## config.mk

```make
export PLATFORM = ihp-sg13g2
export DESIGN_NAME = spi_frame_builder
export DESIGN_NICKNAME = d
export VERILOG_FILES = /design/src/rtl/spi_frame_builder.sv
export SDC_FILE = /design/constraint.sdc
export NUM_CORES = 1
export LEC_CHECK = 0
export BUFFER_PORTS_ARGS = -buffer_cell sg13g2_buf_2
export CORE_ASPECT_RATIO = 1.1
export CORE_MARGIN = 22
export CORE_UTILIZATION = 51
export CTS_CLUSTER_DIAMETER = 150
export DETAILED_ROUTE_END_ITERATION = 10
export GPL_ROUTABILITY_DRIVEN = 1
export PLACE_DENSITY = 0.74
export REMOVE_ABC_BUFFERS = 1
export SLEW_MARGIN = 25
export SYNTH_ARGS = -nofsm -noshare
export SYNTH_HDL_FRONTEND = slang
export SYNTH_SLANG_ARGS = --single-unit
```

## constraint.sdc

```tcl
create_clock -name i_clk -period 2.1 [get_ports i_clk]
set_input_delay 0.21 -clock i_clk [delete_from_list [all_inputs] [get_ports i_clk]]
set_output_delay 0.21 -clock i_clk [all_outputs]
set_load 0.02 [all_outputs]
```

## src/rtl/spi_frame_builder.sv

```systemverilog
// spi_frame_builder: debounced TX frame builder for the SPI slave, with RX command decode and link-loss timeout.
// Optional build macro: PRS_FRAME_PARITY_EN sets the frame LSB to odd parity. When it is undefined, the LSB is 0.
module spi_frame_builder #(
    parameter int DIN_BITS    = 12,
    parameter int DEB_CYCLES  = 16,
    parameter int TIMEOUT_CYC = 50000,
    parameter int TO_CNT_BITS = 16
) (
    input  logic                  i_clk,
    input  logic                  i_rst,
    input  logic [DIN_BITS-1:0]   i_din,
    input  logic                  i_ssel_n,
    input  logic                  i_data_capt_st,
    input  logic [1:0]            i_RX_buff,
    output logic [DIN_BITS+3:0]   o_TX_buff,
    output logic                  o_ctrl,
    output logic                  o_flag_chg,
    output logic                  o_link_lost
);
    localparam int DC_BITS = $clog2(DEB_CYCLES);
    typedef enum logic [1:0] {IDLE, LOCKED, COMMIT} state_t;
    state_t state_q, state_d;
    logic [DIN_BITS-1:0] din_s1, din_s2, din_prev, din_deb;
    logic [DC_BITS-1:0] deb_cnt;
    logic [TO_CNT_BITS-1:0] to_cnt;
    logic [2:0] seq;
    logic ss_s1, ss_n, capt_prev, capt_seen, par;
    logic stable, accept, flag_set, done;
`ifdef PRS_FRAME_PARITY_EN
    assign par = ~^{seq, din_deb};
`else
    assign par = 1'b0;
`endif
    assign o_link_lost = to_cnt == TO_CNT_BITS'(TIMEOUT_CYC);
    always_comb begin
        state_d  = IDLE;
        stable   = din_s2 == din_prev;
        accept   = stable && deb_cnt == DC_BITS'(DEB_CYCLES - 1);
        flag_set = accept && din_s2 != din_deb;
        done     = state_q == COMMIT && capt_seen;
        case (state_q)
            IDLE:    state_d = ss_n ? IDLE : LOCKED;
            LOCKED:  state_d = ss_n ? COMMIT : LOCKED;
            default: state_d = IDLE;
        endcase
    end
    always_ff @(posedge i_clk or posedge i_rst)
        if (i_rst) state_q <= IDLE;
        else       state_q <= state_d;
    // Select synchronizer resets to the idle (deselected) level so reset release never opens a transaction.
    always_ff @(posedge i_clk or posedge i_rst) begin
        if (i_rst) begin
            din_s1     <= '0;
            din_s2     <= '0;
            din_prev   <= '0;
            din_deb    <= '0;
            deb_cnt    <= '0;
            to_cnt     <= '0;
            seq        <= '0;
            ss_s1      <= 1'b1;
            ss_n       <= 1'b1;
            capt_prev  <= 1'b0;
            capt_seen  <= 1'b0;
            o_TX_buff  <= '0;
            o_ctrl     <= 1'b0;
            o_flag_chg <= 1'b0;
        end else begin
            din_s1     <= i_din;
            din_s2     <= din_s1;
            din_prev   <= din_s2;
            ss_s1      <= i_ssel_n;
            ss_n       <= ss_s1;
            capt_prev  <= i_data_capt_st;
            deb_cnt    <= !stable ? '0 : accept ? deb_cnt : deb_cnt + 1'b1;
            din_deb    <= accept ? din_s2 : din_deb;
            o_flag_chg <= flag_set | (o_flag_chg & ~(done && i_RX_buff == 2'b01));
            to_cnt     <= done ? '0 : o_link_lost ? to_cnt : to_cnt + 1'b1;
            if (state_q == IDLE)
                o_TX_buff <= {seq, din_deb, par};
            if (state_q == LOCKED && i_data_capt_st && !capt_prev)
                capt_seen <= 1'b1;
            if (state_q == COMMIT)
                capt_seen <= 1'b0;
            if (done)
                seq <= i_RX_buff == 2'b11 ? 3'd0 : seq + 3'd1;
            if (done && i_RX_buff == 2'b10)
                o_ctrl <= ~o_ctrl;
        end
    end
endmodule

```

==> results of run 1 <==
[worst max-delay path, cell delays in order (launching register included)]
cell      delay, ps
dfrbpq_1        210
xor2_1          110
nor4_1          240
and4_1          370
buf_1           220
mux2_2          220
[placed cells by master (no fill, tap or decap), types with 2 or more instances in the layout]
cell	netlist	layout
buf_2	0	37
inv_1	13	15
nor2_1	19	19
and4_1	4	4
xor2_1	27	27
xnor2_1	13	13
nand2_1	7	7
o21ai_1	8	8
a21oi_1	5	5
nor3_1	8	8
mux2_1	24	24
nor2b_1	2	2
nand3_1	9	9
nor4_1	12	12
buf_1	6	19
nand4_1	8	8
buf_8	1	16
dfrbpq_1	94	94
mux2_2	3	3
dlygate4sd3_1	0	14
[cell families after synthesis]
logic type / count (synthesis)
compound gates: 15
xor+xnor: 40
buf+inv: 21
flops: 94
mux: 27
other cells: 1
simple gates: 72
[sequential cells by signal, summed over array words and instances (netlist names)]
name / cells
state_q: 2
deb_cnt: 4
din_prev: 12
to_cnt: 16
din_deb: 12
o_TX_buff: 15
capt_prev: 1
din_s1: 12
seq: 3
o_ctrl: 1
o_flag_chg: 1
capt_seen: 1
ss_s1: 1
ss_n: 1
din_s2: 12
[metal layers]
layer | share of wire | wire length, um | GRT usage
Metal3 | 0.39 | 3530 | 0.0746
Metal5 | 0 | 0 | 0
Metal2 | 0.59 | 5270 | 0.145
Metal4 | 0.014 | 129 | 0.000935
[timing repair]
action,in CTS,in global routing
endpoints found under the hold margin,14,0
hold buffers,14,0
endpoints found under the setup margin,0,0
[how the worst max path moves through the flow]
stage                     slack, ps      start  depth (start not counted)          to
after floorplan                  60      i_rst                          1   capt_prev
after global placement          660  din_s2[5]                          5  din_deb[9]
after detailed placement        610  din_s2[5]                          5  din_deb[9]
after CTS                       610  din_s2[5]                          5  din_deb[9]
after global routing            500  din_s2[5]                          5  din_deb[9]
final                           620  din_s2[5]                          5  din_deb[9]
[power by group through the flow]
stage / combinational [mW] / sequential [mW] / clock [mW]
floorplan: 0.144 / 2.71 / 0
global placement: 0.237 / 2.70 / 0
detailed placement: 0.244 / 2.70 / 0
CTS: 0.261 / 2.68 / 1.01
global route: 0.283 / 2.70 / 1.07
finish: 0.256 / 2.68 / 0.986
[metrics by stage]
step | setup WS, ps | util | hold WS [ps] | power [mW] | cell area, sq um
global route | 504 | 0.602 | 78.6 | 4.05 | 7690
floorplan | 60.6 | - | 184 | 2.86 | 6580
finish | 622 | 0.602 | 99.8 | 3.92 | 7690
detailed placement | 612 | 0.553 | 185 | 2.95 | 7060
CTS | 608 | 0.602 | 89.3 | 3.95 | 7690
global placement | 657 | 0.553 | 184 | 2.94 | 7060
[synth_stat cells (all sizes together)]
cell,n,area [sq um]
dfrbpq,94,4600
mux2,27,495
xor2,27,392
nor2,19,138
inv,13,70.8
nor4,13,152
xnor2,13,189
nand3,9,81.6
buf,8,112
nand4,8,87.1
nor3,8,72.6
o21ai,8,72.6
nand2,7,50.8
a21oi,5,45.4
and4,4,58.1
nor2b,2,18.1
a21o,1,12.7
a22oi,1,10.8
and3,1,12.7
nand3b,1,12.7
tielo,1,7.26
[layout make-up]
| cell class | count | area (sq um) | area share |
|---|---|---|---|
| multi-input combinational | 154 | 1900 | 0.247 |
| inverter | 13 | 70.8 | 0.00920 |
| timing repair buffer | 70 | 702 | 0.0913 |
| clock buffer | 17 | 392 | 0.0510 |
| tie | 1 | 7.26 | 0.000944 |
| clock inverter | 2 | 10.9 | 0.00142 |
| sequential | 94 | 4600 | 0.599 |
==> impl_metrics.sql, run 1 <==
INSERT INTO impl_metrics (metric_group, metric, value, unit) VALUES
('power_and_ir_drop', 'switching_share', '0.159', ''),
('global_route', 'grt_use_total', '0.0527', ''),
('power_and_ir_drop', 'share_seq_of_total_power', '0.683', ''),
('power_and_ir_drop', 'cell_internal_pwr', '3.30', 'mW'),
('cts', 'max-clock-path-buffers', '2', ''),
('detailed_routing', 'num_vias', '2138', ''),
('global_route', 'grt_antenna_before_repair', '0', ''),
('power_and_ir_drop', 'clock_share_of_power', '0.251', ''),
('timing', 'drv_fanout', '1', ''),
('timing', 'timing_max_transition_violations_final', '0', ''),
('cts', 'cts_tree', 'built', ''),
('die', 'fp.coreArea', '12800', 'sq um'),
('timing', 'finalSetupViolations', '0', ''),
('cts', 'postCtsResizedCells', '0', ''),
('timing', 'fmax', '677', 'MHz'),
('power_and_ir_drop', 'p_switching', '625', 'uW'),
('critical_path', 'reg2regPathDepth', '5', ''),
('placed_design', 'numPortBuffers', '35', ''),
('critical_path', 'critical_path.max_fanout', '8', ''),
('status', 'outcome', 'finished, violations left', ''),
('yosys', 'ys_ff_latch', '94', ''),
('cts', 'clock_insertion_delay_at_the_later_pin_of_the_skew_report', '340', 'ps'),
('critical_path', 'critPathArrivalTime', '1700', 'ps'),
('die', 'die_h', '164', 'um'),
('placed_design', 'gpl.final_weighted_congestion', '0.494', ''),
('timing', 'slew_headroom', '0.774', ''),
('yosys', 'synth-simple-area-share', '0.102', ''),
('power_and_ir_drop', 'power_density', '510', 'nW/um^2'),
('cts', 'root_buffer', 'buf_4', ''),
('layout', 'fillCellCount', '596', ''),
('status', 'failed_checks', 'max-fanout violations', ''),
('cts', 'cts_post_setup_buffers_inserted', '0', ''),
('die', 'die_area', '25200', 'sq um'),
('timing', 'final.period_utilization', '0.704', ''),
('cts', 'cts_max_level', '4', ''),
('critical_path', 'setup.worst_path.end_class', 'flip-flop', ''),
('hold_path', 'min_from', 'i_RX_buff[1]', ''),
('detailed_routing', 'drt-pass1-iter-count', '4', ''),
('die', 'n_tap_cell', '0', ''),
('run', 'maxCapViolCount', '0', ''),
('hold_path', 'timing.hold.worst_endpoint', 'o_ctrl', ''),
('cts', 'cts_inserted_buffers', '17', ''),
('yosys', 'synthXorXnorAreaFrac', '0.0867', ''),
('cts', 'clock-sinks', '94', ''),
('timing', 'totalNegativeSetupSlack', '0', 'ps'),
('yosys', 'synthCells', '270', ''),
('yosys', 'syn_area_per_cell', '24.8', 'sq um'),
('timing', 'grt_setup_unrepaired', 'false', ''),
('die', 'dieWidth', '153', 'um'),
('power_and_ir_drop', 'maximum_resistive_drop_on_vdd', '3.76', 'mV'),
('critical_path', 'rrSetupSlack', '620', 'ps'),
('layout', 'final_cells', '351', ''),
('timing', 'clock-skew-final', '3.04', 'ps'),
('hold_path', 'hp-class', 'input port to flip-flop', ''),
('layout', 'diodes', '0', ''),
('layout', 'design.final.nets', '369', ''),
('yosys', 'synthDistinctLibCells', '25', ''),
('detailed_routing', 'drtAntennaViolNets', '0', ''),
('power_and_ir_drop', 'combinationalPowerShare', '0.065', ''),
('yosys', 'yosys-mux-area-fraction', '0.0740', ''),
('placed_design', 'place_hpwl', '6590', 'um'),
('die', 'io-pin-count', '37', ''),
('yosys', 'ys.warnings.count', '1', ''),
('timing', 'tightest_slew', '568', 'ps'),
('critical_path', 'crit_required', '2320', 'ps'),
('yosys', 'synth_comb_area_leader', 'simple AND/OR/NAND/NOR gates', ''),
('global_route', 'grt_max_degree', '17', ''),
('yosys', 'synth_area', '6700', 'sq um'),
('power_and_ir_drop', 'power.static_leakage', '371', 'nW'),
('yosys', 'synth_compound_gate_area_share', '0.0211', ''),
('cts', 'cts.reportedPaths.clkPinSlew', '30', 'ps');
Note: power is estimated with default switching activity, not from simulation.
==> run 2, diff against run 1 <==
==> constraint.sdc (replaced) <==
create_clock -name i_clk -period 1.3 [get_ports i_clk]
set_input_delay 0.13 -clock i_clk [delete_from_list [all_inputs] [get_ports i_clk]]
set_output_delay 0.13 -clock i_clk [all_outputs]
set_load 0.02 [all_outputs]
==> run 2 against run 1 <==
- the flow still finishes with violations (max-fanout violations)
- die area unchanged
- sequential cell count unchanged
- sequential share of layout area decreased by 0.88 points
- cell count increased by 2.8%
- combinational power increased by 66%
- clock skew decreased by 1.2 ps
- critical path depth decreased by 1
- largest cell class unchanged
- sequential power increased by 62%
==> impl_metrics.sql, run 2 (synthesized netlist as in run 1, its figures left out) <==
INSERT INTO impl_metrics (metric_group, metric, value, unit) VALUES
('power_and_ir_drop', 'power_density', '811', 'nW/um^2'),
('global_route', 'grt_max_degree', '17', ''),
('placed_design', 'numPortBuffers', '35', ''),
('critical_path', 'setup.worst_path.end_class', 'output port', ''),
('layout', 'largest_regs', 'to_cnt: 16 flops, o_TX_buff: 15 flops', ''),
('die', 'fp.coreArea', '12800', 'sq um'),
('layout', 'diodes', '0', ''),
('critical_path', 'rrSetupSlack', '90', 'ps'),
('cts', 'max-clock-path-buffers', '2', ''),
('global_route', 'grt_overflow_total', '0', ''),
('layout', 'design.final.nets', '379', ''),
('cts', 'clock-sinks', '94', ''),
('run', 'maxCapViolCount', '0', ''),
('timing', 'fmax', '819', 'MHz'),
('power_and_ir_drop', 'switching_share', '0.158', ''),
('layout', 'layout-area-overhead-vs-synth', '16.6', '%'),
('timing', 'drv_fanout', '1', ''),
('timing', 'timing_max_transition_violations_final', '0', ''),
('die', 'floorplan.initialDensity', '0.525', ''),
('global_route', 'grt_use_total', '0.0511', ''),
('critical_path', 'start_kind', 'flip-flop', ''),
('cts', 'cts_post_setup_buffers_inserted', '0', ''),
('power_and_ir_drop', 'p_switching', '998', 'uW'),
('detailed_routing', 'drtAntennaViolNets', '0', ''),
('die', 'io-pin-count', '37', ''),
('global_route', 'grt_pass1_vias', '2270', ''),
('status', 'failed_checks', 'max-fanout violations', ''),
('cts', 'cts_max_level', '4', ''),
('detailed_routing', 'avgViaCountPerCell', '5.93', ''),
('layout', 'share_of_final_layout_standard_cells_stronger_than_drive_strength_1', '0.177', ''),
('power_and_ir_drop', 'power', '6.33', 'mW'),
('timing', 'slew_headroom', '0.890', ''),
('cts', 'root_buffer', 'buf_4', ''),
('cts', 'cts_inserted_buffers', '17', ''),
('layout', 'finalCoreUtilization', '0.611', ''),
('detailed_routing', 'route.final.wire_length', '8750', 'um'),
('detailed_routing', 'detail_route.wl_per_cell', '24.2', 'um'),
('timing', 'grt_setup_unrepaired', 'false', ''),
('power_and_ir_drop', 'maximum_resistive_drop_on_vdd', '7.98', 'mV'),
('layout', 'layout_commonest_cell', 'dfrbpq_1', ''),
('timing', 'finalSetupViolations', '0', ''),
('timing', 'clock-skew-final', '1.81', 'ps'),
('die', 'dieWidth', '153', 'um'),
('power_and_ir_drop', 'combinationalPowerShare', '0.067', ''),
('critical_path', 'critical_path.max_fanout', '5', ''),
('layout', 'mostFrequentLayoutCells', '93 x dfrbpq_1, 37 x buf_2, 28 x buf_1', ''),
('timing', 'tightest_slew', '276', 'ps'),
('placed_design', 'place_hpwl', '6470', 'um'),
('layout', 'largest_reg_flops', '16', ''),
('cts', 'cts_tree', 'built', ''),
('cts', 'cts.reportedPaths.clkPinSlew', '30', 'ps'),
('hold_path', 'hp-class', 'input port to flip-flop', ''),
('critical_path', 'crit_required', '1170', 'ps'),
('die', 'n_tap_cell', '0', ''),
('timing', 'final.period_utilization', '0.939', ''),
('timing', 'fin_crit', '1220', 'ps'),
('die', 'die_area', '25200', 'sq um'),
('detailed_routing', 'num_vias', '2140', ''),
('timing', 'final_hold_viol_count', '0', ''),
('global_route', 'grt_first_pass_wirelength', '14200', 'um'),
('detailed_routing', 'drt-initial-drc-count', '78', ''),
('critical_path', 'critPathArrivalTime', '1090', 'ps'),
('placed_design', 'gpl.final_weighted_congestion', '0.493', ''),
('global_route', 'grt_antenna_before_repair', '0', ''),
('cts', 'clock_insertion_delay_at_the_later_pin_of_the_skew_report', '330', 'ps'),
('layout', 'top_reg_by_flops', 'to_cnt', ''),
('power_and_ir_drop', 'power.static_leakage', '367', 'nW'),
('die', 'num_rows', '31', ''),
('power_and_ir_drop', 'clock_share_of_power', '0.248', ''),
('status', 'outcome', 'finished, violations left', ''),
('die', 'die_h', '164', 'um'),
('layout', 'fillCellCount', '592', ''),
('power_and_ir_drop', 'share_seq_of_total_power', '0.685', ''),
('critical_path', 'critical_path_class', 'flip-flop to output port', ''),
('detailed_routing', 'detail_route.drc_violations', '0', ''),
('detailed_routing', 'drt-pass1-iter-count', '4', ''),
('power_and_ir_drop', 'cell_internal_pwr', '5.33', 'mW');
-- run 2: cell count changes in the layout (fill, tap and decap cells not counted) --
cell,previous run,this run
buf_1,19,28
nor4_1,12,10
nor4_2,1,3
and4_1,4,3
and4_2,0,1
buf_8,16,17
dfrbpq_1,94,93
dfrbpq_2,0,1
nand2_1,7,6
nand2_2,0,1
-- run 2: power by group through the flow --
stage / sequential, mW / clock (mW) / combinational [mW]
floorplan: 4.38 / 0 / 0.232
global placement: 4.36 / 0 / 0.388
detailed placement: 4.37 / 0 / 0.402
CTS: 4.33 / 1.62 / 0.430
global route: 4.36 / 1.71 / 0.471
finish: 4.34 / 1.57 / 0.425
-- run 2: final timing paths --
path                         startpoint     endpoint  cells after the start
min                        i_RX_buff[1]       o_ctrl                      3
max reg2reg                   din_s2[2]   din_deb[5]                      5
min in group asynchronous         i_rst    to_cnt[3]                      3
min reg2reg                   din_s1[3]    din_s2[3]                      0
max                           to_cnt[9]  o_link_lost                      4
max in group asynchronous         i_rst   din_s2[11]                      4
-- run 2: layout make-up --
type                    count  area, sq um  share of cell area
tie cells                   1         7.26            0.000930
clock buffers              17          392              0.0502
inverters                  13         70.8             0.00906
multi-input cells         154         1930               0.247
repair buffers             80          791               0.101
clock inverters             2         10.9             0.00139
flip-flops and latches     94         4610               0.590
-- run 2: through the flow --
step	setup WS (ps)	setup TNS (ps)	hold slack (ps)	std cells	cell area, sq um
after global placement	72.7	0	184	328	7150
after CTS	6.78	0	14.3	361	7780
after detailed placement	65.1	0	184	328	7150
final	79.5	0	31.9	361	7810
after global routing	0.495	0	31.0	361	7810
after floorplan	-659	-61990	162	262	6580
-- run 2: worst max-delay path, cell delays in order (launching register included) --
cell	delay (ps)
dfrbpq_1	230
nand2_2	110
nor3_1	100
and4_1	200
buf_2	110
-- run 2: per-layer routing --
metal	track usage	vias up	routed length, um
Metal1	-	1186	-
Metal2	0.138	930	5080
Metal4	0	0	89
Metal5	0	-	0
Metal3	0.0750	24	3580
-- run 2: timing repair --
| item | CTS | global route |
|---|---|---|
| endpoints found under the setup margin | 0 | 11 |
| gates resized for setup | 0 | 5 |
| hold endpoints to repair | 14 | 0 |
| hold buffers | 14 | 0 |
